==> src/rtl/riscv_ctrl_pkg.sv <==
// Shared definitions for the multi-cycle RISC-V control sequencer:
// state encoding, the four supported opcodes, ALU operation codes and
// the opcode class produced by mc_opcode_class.
package riscv_ctrl_pkg;

  typedef enum logic [2:0] {
    ST_IDLE   = 3'd0,
    ST_FETCH  = 3'd1,
    ST_DECODE = 3'd2,
    ST_EXEC   = 3'd3,
    ST_MEM    = 3'd4,
    ST_WB     = 3'd5
  } state_t;

  typedef enum logic [1:0] {
    CLS_RTYPE = 2'd0,
    CLS_LD    = 2'd1,
    CLS_SD    = 2'd2,
    CLS_BEQ   = 2'd3
  } op_class_t;

  localparam logic [6:0] OP_RTYPE = 7'b0110011;
  localparam logic [6:0] OP_LD    = 7'b0000011;
  localparam logic [6:0] OP_SD    = 7'b0100011;
  localparam logic [6:0] OP_BEQ   = 7'b1100011;

  localparam logic [1:0] ALU_ADD   = 2'b00;
  localparam logic [1:0] ALU_SUB   = 2'b01;
  localparam logic [1:0] ALU_FUNCT = 2'b10;

  // Every return to FETCH is an instruction boundary where a pending
  // stop request parks the sequencer in IDLE instead.
  function automatic state_t boundaryNext(input logic stopReq);
    return stopReq ? ST_IDLE : ST_FETCH;
  endfunction

endpackage

==> src/rtl/mc_opcode_class.sv <==
// Purely combinational opcode classifier: maps inst[6:0] onto one of the
// four supported instruction classes and flags anything else as illegal.
module mc_opcode_class
  import riscv_ctrl_pkg::*;
(
  input  logic [6:0] i_opcode,
  output op_class_t  o_class,
  output logic       o_legal
);

  // Decode the opcode; unknown encodings fall back to R-type with legal low
  always_comb begin
    o_class = CLS_RTYPE;
    o_legal = 1'b0;
    case (i_opcode)
      OP_RTYPE: begin o_class = CLS_RTYPE; o_legal = 1'b1; end
      OP_LD:    begin o_class = CLS_LD;    o_legal = 1'b1; end
      OP_SD:    begin o_class = CLS_SD;    o_legal = 1'b1; end
      OP_BEQ:   begin o_class = CLS_BEQ;   o_legal = 1'b1; end
      default:  begin o_class = CLS_RTYPE; o_legal = 1'b0; end
    endcase
  end

endmodule

==> src/rtl/mc_sequencer.sv <==
// Multi-cycle control sequencer (IDLE/FETCH/DECODE/EXEC/MEM/WB).
// Control outputs are decoded from the registered state and the current
// inputs only. Defining PERF_CNT_EN adds the instr_retired and
// stall_cycles performance counters and their ports.
module mc_sequencer
  import riscv_ctrl_pkg::*;
(
  input  logic       clk,
  input  logic       rst_n,
  input  logic       start,
  input  logic       stop,
  input  logic [6:0] opcode,
  input  logic       mem_ready,
  input  logic       branch_taken,
  output logic       pc_write,
  output logic       pc_src,
  output logic       ir_write,
  output logic       mem_read,
  output logic       mem_write,
  output logic       mem_to_reg,
  output logic       alu_src,
  output logic       reg_write,
  output logic [1:0] alu_op,
  output logic       busy,
  output logic       illegal,
  output logic [2:0] state
`ifdef PERF_CNT_EN
  ,
  output logic [31:0] instr_retired,
  output logic [31:0] stall_cycles
`endif
);

  state_t    r_state;
  state_t    w_next;
  op_class_t w_class;
  logic      w_legal;
  logic      r_illegal;

  mc_opcode_class u_class (
    .i_opcode (opcode),
    .o_class  (w_class),
    .o_legal  (w_legal)
  );

  // State register with synchronous active-low reset
  always_ff @(posedge clk) begin
    if (!rst_n) r_state <= ST_IDLE;
    else        r_state <= w_next;
  end

  // Sticky illegal flag: set by a bad opcode in DECODE, cleared by an accepted start
  always_ff @(posedge clk) begin
    if (!rst_n)                         r_illegal <= 1'b0;
    else if (r_state == ST_IDLE && start) r_illegal <= 1'b0;
    else if (r_state == ST_DECODE && !w_legal) r_illegal <= 1'b1;
  end

  // Next-state and control decode from current state, opcode class and inputs
  always_comb begin
    w_next     = r_state;
    pc_write   = 1'b0;
    pc_src     = 1'b0;
    ir_write   = 1'b0;
    mem_read   = 1'b0;
    mem_write  = 1'b0;
    mem_to_reg = 1'b0;
    alu_src    = 1'b0;
    reg_write  = 1'b0;
    alu_op     = ALU_ADD;
    case (r_state)
      ST_IDLE: begin
        if (start) w_next = ST_FETCH;
      end
      ST_FETCH: begin
        mem_read = 1'b1;
        if (mem_ready) begin
          ir_write = 1'b1;
          pc_write = 1'b1;
          w_next   = ST_DECODE;
        end
      end
      ST_DECODE: begin
        w_next = w_legal ? ST_EXEC : ST_IDLE;
      end
      ST_EXEC: begin
        case (w_class)
          CLS_RTYPE: begin
            alu_op = ALU_FUNCT;
            w_next = ST_WB;
          end
          CLS_LD, CLS_SD: begin
            alu_src = 1'b1;
            w_next  = ST_MEM;
          end
          CLS_BEQ: begin
            alu_op = ALU_SUB;
            if (branch_taken) begin
              pc_write = 1'b1;
              pc_src   = 1'b1;
            end
            w_next = boundaryNext(stop);
          end
          default: w_next = ST_IDLE;
        endcase
      end
      ST_MEM: begin
        alu_src = 1'b1;
        if (w_class == CLS_SD) mem_write = 1'b1;
        else                   mem_read  = 1'b1;
        if (mem_ready) w_next = (w_class == CLS_SD) ? boundaryNext(stop) : ST_WB;
      end
      ST_WB: begin
        reg_write  = 1'b1;
        mem_to_reg = (w_class == CLS_LD);
        w_next     = boundaryNext(stop);
      end
      default: w_next = ST_IDLE;
    endcase
  end

  assign busy    = (r_state != ST_IDLE);
  assign illegal = r_illegal;
  assign state   = r_state;

`ifdef PERF_CNT_EN
  logic [31:0] r_instrRetired;
  logic [31:0] r_stallCycles;
  logic        w_retire;
  logic        w_stall;

  assign w_retire = (r_state == ST_WB) ||
                    (r_state == ST_EXEC && w_class == CLS_BEQ) ||
                    (r_state == ST_MEM && w_class == CLS_SD && mem_ready);
  assign w_stall  = (r_state == ST_FETCH || r_state == ST_MEM) && !mem_ready;

  // Free-running wrap-around counters for retired instructions and memory stalls
  always_ff @(posedge clk) begin
    if (!rst_n) begin
      r_instrRetired <= 32'd0;
      r_stallCycles  <= 32'd0;
    end else begin
      if (w_retire) r_instrRetired <= r_instrRetired + 32'd1;
      if (w_stall)  r_stallCycles  <= r_stallCycles + 32'd1;
    end
  end

  assign instr_retired = r_instrRetired;
  assign stall_cycles  = r_stallCycles;
`endif

endmodule

==> config.mk <==
export PLATFORM = asap7
export DESIGN_NAME = mc_sequencer
export DESIGN_NICKNAME = d
export VERILOG_FILES = /design/src/rtl/riscv_ctrl_pkg.sv /design/src/rtl/mc_opcode_class.sv /design/src/rtl/mc_sequencer.sv
export SDC_FILE = /design/constraint.sdc
export NUM_CORES = 1
export LEC_CHECK = 0
export BUFFER_PORTS_ARGS = -buffer_cell BUFx2_ASAP7_75t_R
export CAP_MARGIN = 5
export CORE_AREA = 1 1 5.1 5.3
export CORNER = BC
export DETAILED_ROUTE_END_ITERATION = 8
export DIE_AREA = 0 0 6.1 6.3
export HOLD_SLACK_MARGIN = 5.0
export PLACE_DENSITY = 0.73
export SLEW_MARGIN = 0
export SYNTH_ARGS = -nofsm -noshare
export SYNTH_HDL_FRONTEND = slang
export SYNTH_SLANG_ARGS = --single-unit
==> constraint.sdc <==
# times in ps, capacitances in fF
create_clock -name clk -period 182 [get_ports clk]
set_input_delay 45.5 -clock clk [delete_from_list [all_inputs] [get_ports clk]]
set_output_delay 45.5 -clock clk [all_outputs]
set_load 5 [all_outputs]
# --- Word level (Yosys, flattened, before mapping) ---
# Index checks and enable logic that the tools add are counted.
op_classes:
  addsub: 0
  multipliers: 0
  div: 0
  magnitude_cmp: 0
  eq_ne: 15
  shifts: 0
  muxes: 26
  bitwise_logic: 1
  reduce_logical: 10
op_table:
  columns: ["cell", "count"]
  rows:
  - ["case mux 3 bit (6 select lines)", 1]
  - ["== test 7 x 6 -> 1 bit, second input constant", 2]
  - ["2-to-1 mux 1 bit", 13]
  - ["2-to-1 mux 3 bit", 4]
  - ["case mux 3 bit (3 select lines)", 1]
  - ["== test 7 x 2 -> 1 bit, second input constant", 1]
  - ["== test 7 bit, second input constant", 1]
  - ["== test 3 x 2 -> 1 bit, second input constant", 2]
  - ["== test 3 bit, second input constant", 2]
  - ["!= test 2 bit, second input constant", 3]
  - ["case mux 1 bit (2 select lines)", 3]
  - ["case mux 2 bit (3 select lines)", 1]
  - ["== test 2 bit, second input constant", 2]
  - ["2-to-1 mux 2 bit", 2]
  - ["case mux 2 bit (2 select lines)", 1]
  - ["OR reduction 2 bit", 2]
  - ["OR reduction 4 bit", 1]
  - ["== test 3 x 1 -> 1 bit, second input constant", 1]
  - ["logical NOT 3 bit", 1]
  - ["AND reduction 3 bit", 1]
  - ["nonzero test 3 bit", 1]
  - ["== test 2 x 1 -> 1 bit, second input constant", 1]
  - ["logical AND 1 bit", 2]
  - ["logical NOT 2 bit", 1]
  - ["2 further kinds", 2]
totals:
  register_bits: 4
  latchBits: 0
  ramBits: 0
  mem_bits_ro: 0
  word_cells: 54
  mem_count: 0

# --- Logic depth before layout (Yosys ltp) ---
# Gate-level depths: netlist of run 1.
depth:
  depth_word: 6
  ltp_mapped: 6

# --- Hierarchy ---
# Synthesis of run 1 repeated with hierarchy kept, for this count alone.
unflattened:
  hier_cells: 67
  hier_area_um2: 7.217
by_module_without_submodules:
  columns: ["mod", "instances", "cells_each", "area_each_um2", "seq_area_each_um2"]
  rows:
  - ["mc_sequencer", 1, 59, 6.371, 1.166]
  - ["mc_opcode_class", 1, 8, 0.846, 0.000]

# --- Worst setup path after synthesis of run 1 ---
# No wires, ideal clock.
synth_path:
  path_kind: "reg-to-output"
  start: "reg r_state[0], in the netlist state[0]"
  end: "out pc_write"
  arrival_time_ps: 150.2
  path_slack_ps: -13.7
  path_stages_with_launch: 5
  n_path_buf: 0
  path_cell_list: "DFFHQNx1 INVx2 AND3x2 AND3x4 AO21x1"
synth_between:
  elab_chain_cells: 2
  word_cells_on_any_way: 3
synth_rtl:
  columns: ["element", "line", "source"]
  rows:
  - ["start: declaration", "mc_sequencer.sv:34", "state_t r_state;"]
  - ["start signal: assignment", "mc_sequencer.sv:49", "else r_state <= w_next;"]
  - ["== test 3 x 2 -> 1 bit or == test 3 x 1 -> 1 bit (tied branches)", "mc_sequencer.sv:71", "case (r_state)"]
  - ["case mux 1 bit (2 select lines) (*)", "mc_sequencer.sv:71", null]
  - ["end: declaration", "mc_sequencer.sv:15", "output logic pc_write,"]
# Mark *: on every way between the ends. The rest lies on a longest branch, timed or not.

# --- Final worst setup path of run 1 ---
layout_path:
  start: "reg r_state[2], in the netlist state[2]"
  end: "out pc_write"
# The elaborated chain is that of the path after synthesis.

==> flow_summary.ini, run 1 <==
[timing]
post-route-period-util_pct = 114
slew_headroom_pct = 89.1
tightest_slew_ps = 34.7
fin_crit_ps = 207
setup_viol = 11
slew_viol_final = 0
timing_hold_violations_final = 0
whs_ps = 32.6
fin_ws_ps = -25.2
rsz0062_at_grt = yes
fmax_mhz = 4830
skew_ps = 0.966

[finish]
register_area_um2 = 1.18
drive_above_1_share_pct = 70.3
final_area_um2 = 13.3
multi_input_area_um2 = 5.80
area_delta_synth_final_pct = 98.3
most-common-layout-cells = 20 x BUFx2, 19 x BUFx3, 12 x BUFx6f, 8 x INVx1, 6 x AND3x4
nNetsFinal = 126
antenna_cells = 0
n_fill_cell = 80
final_common_cell = BUFx2

[power]
ir_worst_vdd_v = 0.00945
p_leak_uw = 0.0102
p_per_area_mw_per_mm2 = 26700

[placed_design]
hpwlAfterDp_um = 151
place.gp.congestion = 0.503
preCtsSetupSlack_ps = -22.4
portBuffers = 27
placed_area_um2 = 11.1

[route]
vias_per_cell = 5.36
wirelength_um = 208
first_iter_violations = 16
vias = 756
postRouteAntennaNets = 0
drc_errors = 0
first_pass_iters = 2
wl_per_cell_um = 1.48

[worst_hold_path]
min_path_cells = 2
hold_path.class = in -> reg
hp-start = rst_n
whs_endpoint = state[2]

[floorplanning]
fp.dieW_um = 6.10
start_util_pct = 40.8
num_rows = 15
die_area_um2 = 38.4
io-pin-count = 28
fp.dieH_um = 6.30
core_area_um2 = 16.4

[setup_path]
ff2ff_setup_slack_ps = -0.8
cp-start-kind = register
worstSetupEndpointType = output port
path_class = reg -> out
required_ps = 137
r2r_cells = 8
r2r_end = state[1]
r2r-start = state[2]
cp_max_fo = 3
crit_arrival_ps = 162

[synthesis]
syn_avg_cell_area_um2 = 0.106
synth-simple-area-share_pct = 42.3
synth_compound_area_share_pct = 25.7
synth_fa_ha_area_share_pct = 1.96
syn_area_um2 = 6.69
yosys_warnings = 1
synthCells = 63
synth.distinct_cells = 26
synthXorXnorAreaFrac_pct = 0
synth_fp_nets = 76
yosys_register_bits = 4
ys_seq_area_share_pct = 17.4
synth_comb_area_leader = simple AND/OR/NAND/NOR gates

[cts]
cts.sinks = 4
ctsHtreeMaxLevel = 1
root_buffer = BUFx2
clockBufferDepth = 2
cts_buffers = 3
cts_tree = built
cts.reportedPaths.clkPinSlew_ps = 8
clock_latency_ps = 25

[status]
outcome = finished with violations
violations = setup timing

[grt]
grt_max_degree = 7
grt-ovfl-total = 0
grt_pass1_vias = 746
track_usage_pct = 6.73
grt_pass1_wl_um = 330

[job]
cap_violations = 0
==> logic make-up (layout without fill, tap and decap cells) <==
family,after synthesis,in the layout
buf+inv,14,62
flops,4,4
simple gates,29,29
fa+ha+maj,1,1
compound gates,15,15
==> worst max path at each step <==
stage | slack, ps | end | cells after the start | startpoint
floorplan | -5 | pc_write | 4 | state[0]
global placement | -21 | pc_write | 6 | opcode[2]
detailed placement | -22 | pc_write | 6 | opcode[2]
CTS | -26 | pc_write | 5 | state[2]
global route | -29 | pc_write | 5 | state[2]
finish | -25 | pc_write | 5 | state[2]
==> layout make-up <==
cell class / instances / area share, %
flip-flops and latches: 4 / 8.90
repair buffers: 48 / 35.1
clock buffers: 3 / 1.65
multi-input cells: 45 / 43.7
well taps: 30 / 6.59
inverters: 11 / 4.07
==> flip-flops by register name (all words and copies together), names as in the netlist <==
register	count
state	3
illegal	1
==> where the power goes <==
group	switching [uW]	total, uW	internal [uW]
clock	14.3	36.1	21.7
sequential	11.5	61.0	49.5
combinational	120	257	136
total	146	354	208
==> cell usage after synthesis, drive strengths merged <==
master   n  area, um2
INV     11      0.539
AND3    10       1.02
AND2     4      0.350
AO21     4      0.350
DFFHQN   4       1.17
NOR2     4      0.350
OA21     4      0.408
BUF      3      0.306
NAND2    3      0.262
OR3      3      0.262
AND5     2      0.233
AO221    2      0.292
AOI21    2      0.233
AOI221   1      0.204
MAJ      1      0.131
NAND3    1      0.160
OA211    1      0.117
OAI21    1      0.117
OR2      1     0.0875
OR4      1      0.102
==> layer usage <==
metal	track usage, %	vias up	wire length, um
M4	2.29	15	18
M3	12.9	49	97
M5	3.70	0	12
M7	0	-	0
M2	14.1	376	79
M6	0	0	0
M1	-	316	-
==> critical path: stages, from the launching register on <==
cell and delay [ps]:
DFFHQNx1 46, BUFx3 21, AND3x4 21, AND2x4 14, AO21x2 18, BUFx6f 14
==> per-stage QoR <==
stage	instances	total power, uW	setup TNS, ps	utilization, %
2_1_floorplan	63	200	-9.17	-
3_5_place_dp	132	261	-102	67.6
3_3_place_gp	132	260	-92.8	67.6
5_1_grt	141	364	-215	80.9
4_1_cts	138	339	-156	78.2
6_report	141	354	-169	80.9
==> what timing repair did <==
action / CTS / global route
setup buffers: 3 / 4
pin swaps: 9 / 1
gates resized for setup: 35 / 4
setup endpoints to repair: 11 / 13
hold endpoints to repair: 0 / 0
hold buffers: 0 / 0
Power figures use the tool's default switching activity.
==> run 2: changes to the inputs <==
- PLACE_DENSITY: 0.73 -> 0.74
- clock period: 182 -> 220 ps (I/O delays scaled with it)
==> flow_summary.ini, run 2 (synthesis results as in run 1) <==
[floorplanning]
num_rows = 15
fp.dieH_um = 6.30
fp.dieW_um = 6.10
die_area_um2 = 38.4
core_area_um2 = 16.4
start_util_pct = 40.8
io-pin-count = 28

[timing]
setup_tns_ps = 0
slew_viol_final = 0
fin_ws_ps = 2.46
tightest_slew_ps = 31.1
fin_crit_ps = 218
slew_headroom_pct = 90.3
skew_ps = 0.867
rsz0062_at_grt = yes
timing_hold_violations_final = 0
setup_viol = 0
fmax_mhz = 4600
post-route-period-util_pct = 98.9

[status]
outcome = finished, final reports clean

[worst_hold_path]
whs_endpoint = illegal
min_path_cells = 1
hold_path.class = reg -> reg
hp-start = illegal

[finish]
final_common_cell = BUFx2
drive_above_1_share_pct = 62.3
nNetsFinal = 121
antenna_cells = 0
instances_no_fill = 136
postLayoutCoreUtil_pct = 68.2
largest_reg_flops = 3
area_delta_synth_final_pct = 67.1
most-common-layout-cells = 28 x BUFx2, 18 x BUFx3, 8 x INVx1, 5 x AND3x1

[setup_path]
cpLargestDelayFamily = simple AND/OR/NAND/NOR gates
crit_arrival_ps = 163
r2r_cells = 7
cp_max_fo = 3
path_class = in -> out
r2r-start = state[2]
crit_buf_inv = 3
cp-start-kind = input port
worstSetupEndpointType = output port
crit_top_cell = BUFx2
ff2ff_setup_slack_ps = 42
crit_chain = BUFx2 > NOR2x1 > BUFx3 > AND5x1 > AND3x1 > BUFx2
required_ps = 165
cpPeakStageDelay_ps = 34
r2r_end = state[1]
slowest_stage = AND5x1

[route]
first_pass_iters = 2
drc_errors = 0
first_iter_violations = 10
vias_per_cell = 5.35
vias = 728
postRouteAntennaNets = 0
wl_per_cell_um = 1.33
wirelength_um = 181

[cts]
root_buffer = BUFx2
ctsHtreeMaxLevel = 1
cts_buffers = 3
cts.reportedPaths.clkPinSlew_ps = 8
clockBufferDepth = 2
cts.sinks = 4
cts_tree = built
clock_latency_ps = 25
cts_hold_buf = 0

[placed_design]
hpwlAfterDp_um = 144
place_inst = 126
place.gp.congestion = 0.492
portBuffers = 27
preCtsSetupSlack_ps = 0.186

[power]
pwr-share-clk_pct = 11.6
ir_worst_vdd_v = 0.00508
p_sw_uw = 112
p_per_area_mw_per_mm2 = 22900
p_int_uw = 144
p_leak_uw = 0.00781
p_sw_share_pct = 43.6
seqPwrFrac_pct = 19.3
p_comb_share_pct = 69.1

[grt]
grt_pass1_wl_um = 290
grt_max_degree = 8
grt_pass1_vias = 724
grt-ovfl-total = 0
track_usage_pct = 5.94

[job]
cap_violations = 0
## run 2: cell count changes in the layout (fill, tap and decap cells not counted), moves of 2 or more
cell,delta
AND5x1,+2
AO21x1,+2
AO21x2,-2
BUFx2,+8
BUFx6f,-12
AND3x1,+2
AND3x4,-3
AND5x2,-2
## run 2: worst max path at each step
stage / from / to / slack [ps] / depth (start not counted)
3_3_place_gp: opcode[2] / pc_src / 0.5 / 6
5_1_grt: state[1] / pc_write / -1 / 5
2_1_floorplan: opcode[2] / pc_write / 9 / 4
3_5_place_dp: opcode[2] / pc_src / 0.2 / 6
6_report: opcode[2] / mem_write / 2 / 6
4_1_cts: opcode[2] / pc_src / 0.2 / 6
## run 2: area by class of cell
cell class / count / area [um2]
Timing Repair Buffer: 43 / 3.40
Fill cell: 104 / 5.22
Clock buffer: 3 / 0.219
Tap cell: 30 / 0.875
Inverter: 11 / 0.539
Multi-Input combinational cell: 45 / 4.97
Sequential cell: 4 / 1.18
## run 2: worst reg2reg max path, stage delays in order (launching register included)
cell and delay (ps):
DFFHQNx1 44, BUFx3 22, BUFx3 15, NAND2x1 9, OA21x2 16, AND3x2 25
AO221x1 19, OA211x2 20
## run 2: metrics by stage
| step | power, uW | instance area [um2] | hold slack, ps |
|---|---|---|---|
| 3_5_place_dp | 203 | 10.0 | 39.1 |
| 3_3_place_gp | 201 | 10.0 | 38.7 |
| 4_1_cts | 241 | 10.5 | 39.3 |
| 6_report | 256 | 11.2 | 38.9 |
| 2_1_floorplan | 163 | 6.69 | 37.6 |
| 5_1_grt | 264 | 11.2 | 39.7 |
## run 2: repair_timing
action	CTS	global route
resized for setup	2	5
pin swaps	0	0
gates cloned	0	0
setup endpoints to repair	4	3
setup buffers	2	5
## run 2: power groups by stage
stage	Clock [uW]	Sequential, uW	Combinational, uW
finish	29.8	49.4	177
global route	31.1	49.8	183
CTS	29.6	49.3	162
detailed placement	0	50.7	152
global placement	0	51.0	150
floorplan	0	46.4	116
## run 2: routing by layer
metal  GRT usage (%)  wire, um
M7                 0         0
M6                 0         0
M5              3.48        11
M4              2.75        13
M3              12.3        96
M2              10.4        59
==> run 3: changes to the inputs <==
- ABC_CLOCK_PERIOD_IN_PS: unset -> 200
- CORE_AREA: 1 1 5.1 5.3 -> 1 1 5.2 5.4
- DIE_AREA: 0 0 6.1 6.3 -> 0 0 6.2 6.4
- clock period: 220 -> 200 ps (I/O delays scaled with it)
==> flow_summary.ini, run 3 (synthesis results as in run 1) <==
[setup_path]
cp-start-kind = register
slowest_stage = DFFHQNx2
crit_chain = INVx3 > AND3x4 > BUFx3 > OA21x2 > BUFx4f
crit_arrival_ps = 157
cp_max_fo = 5
path_class = reg -> out
cpPeakStageDelay_ps = 51
worstSetupEndpointType = output port
required_ps = 150

[route]
wl_m2_um = 58
drc_errors = 0
first_iter_violations = 11
wl_per_cell_um = 1.30
postRouteAntennaNets = 0
vias = 752
m4_length_um = 23
wl_m3_um = 95
first_pass_iters = 4
top_layer = M5
wirelength_um = 184
vias_per_cell = 5.30

[cts]
clock_latency_ps = 25
cts.sinks = 4
clockBufferDepth = 2
cts.reportedPaths.clkPinSlew_ps = 7
cts_hold_buf = 0
ctsHtreeMaxLevel = 1
cts_buffers = 3
cts_tree = built
root_buffer = BUFx2

[finish]
n_fill_cell = 104
largest_reg_flops = 3
instances_no_fill = 142
antenna_cells = 0
nNetsFinal = 125
final_common_cell = BUFx3
most-common-layout-cells = 25 x BUFx3, 20 x BUFx2, 7 x INVx1, 6 x AND3x1
drive_above_1_share_pct = 68.2
area_delta_synth_final_pct = 84.5

[placed_design]
portBuffers = 27
place.gp.congestion = 0.483
place_inst = 133
hpwlAfterDp_um = 147

[timing]
fin_ws_ps = -6.99
rsz0062_at_grt = yes
tightest_slew_ps = 31.4
fin_crit_ps = 207
whs_ps = 38.3
fmax_mhz = 4830
post-route-period-util_pct = 103
skew_ps = 0.675
setup_tns_ps = -33.4
timing_hold_violations_final = 0
setup_viol = 7
slew_headroom_pct = 90.2
slew_viol_final = 0

[floorplanning]
io-pin-count = 28
core_area_um2 = 18.0
fp.dieH_um = 6.40
num_rows = 16
start_util_pct = 37.3
die_area_um2 = 39.7
fp.dieW_um = 6.20

[grt]
grt_pass1_wl_um = 320
grt_pass1_vias = 792
grt-ovfl-total = 0
grt_max_degree = 7
track_usage_pct = 6.24

[power]
ir_worst_vdd_v = 0.00632
p_leak_uw = 0.00865
p_per_area_mw_per_mm2 = 24500

[status]
outcome = finished with violations
violations = setup timing

[worst_hold_path]
hold_path.class = in -> reg

[job]
cap_violations = 0
[run 3: changes by cell type in the layout (fill, tap and decap cells not counted), moves of 2 or more]
cell and delta:
AND5x1 -2, BUFx6f +4, AND5x2 +2, BUFx2 -8, BUFx3 +7
[run 3: metal layers]
| metal | track usage, % | up-vias |
|---|---|---|
| M4 | 3.63 | 16 |
| M3 | 13.4 | 44 |
| M1 | - | 314 |
| M5 | 2.70 | 0 |
| M2 | 10.6 | 378 |
| M7 | 0 | - |
| M6 | 0 | 0 |
[run 3: path summary, 6_finish.rpt]
path              slack [ps]        end  depth (start not counted)  startpoint
hold reg to reg           39    illegal                          1     illegal
hold / removal            38    illegal                          2       start
setup reg to reg          29   state[1]                          6    state[2]
setup / recovery          -7  alu_op[1]                          5    state[1]
[run 3: critical path: cells and delay by family, from the launching register on]
kind | cells | cell delay [ps]
flip-flops | 1 | 51
buffers and inverters | 3 | 40
AO/OA/AOI/OAI | 1 | 17
AND/OR/NAND/NOR | 1 | 21
[run 3: cell type report]
cell class	count	area (um2)	share of cell area (%)
Tap cell	32	0.933	7.56
Sequential cell	4	1.20	9.68
Timing Repair Buffer	47	4.13	33.4
Multi-Input combinational cell	45	5.32	43.1
Inverter	11	0.554	4.49
Clock buffer	3	0.219	1.77
[run 3: stage by stage]
stage          instance area [um2]  power [uW]  utilization [%]  setup WS (ps)
2_1_floorplan                 6.71         179                -           2.70
3_3_place_gp                  10.5         226             58.6          -13.6
3_5_place_dp                  10.5         227             58.6          -14.4
4_1_cts                       12.1         292             67.2          -5.29
5_1_grt                       12.3         313             68.8          -10.6
6_report                      12.3         303             68.8          -6.99
[run 3: power by group]
group / switching, uW / total (uW) / internal, uW
Combinational: 104 / 215 / 111
Sequential: 10.3 / 55.6 / 45.3
Clock: 12.2 / 31.9 / 19.7
Total: 127 / 303 / 176
[run 3: timing repair]
action | CTS | global route
endpoints found under the setup margin | 8 | 8
pin swaps | 7 | 3
gates cloned | 0 | 0
setup buffers | 4 | 2
gates resized for setup | 24 | 4
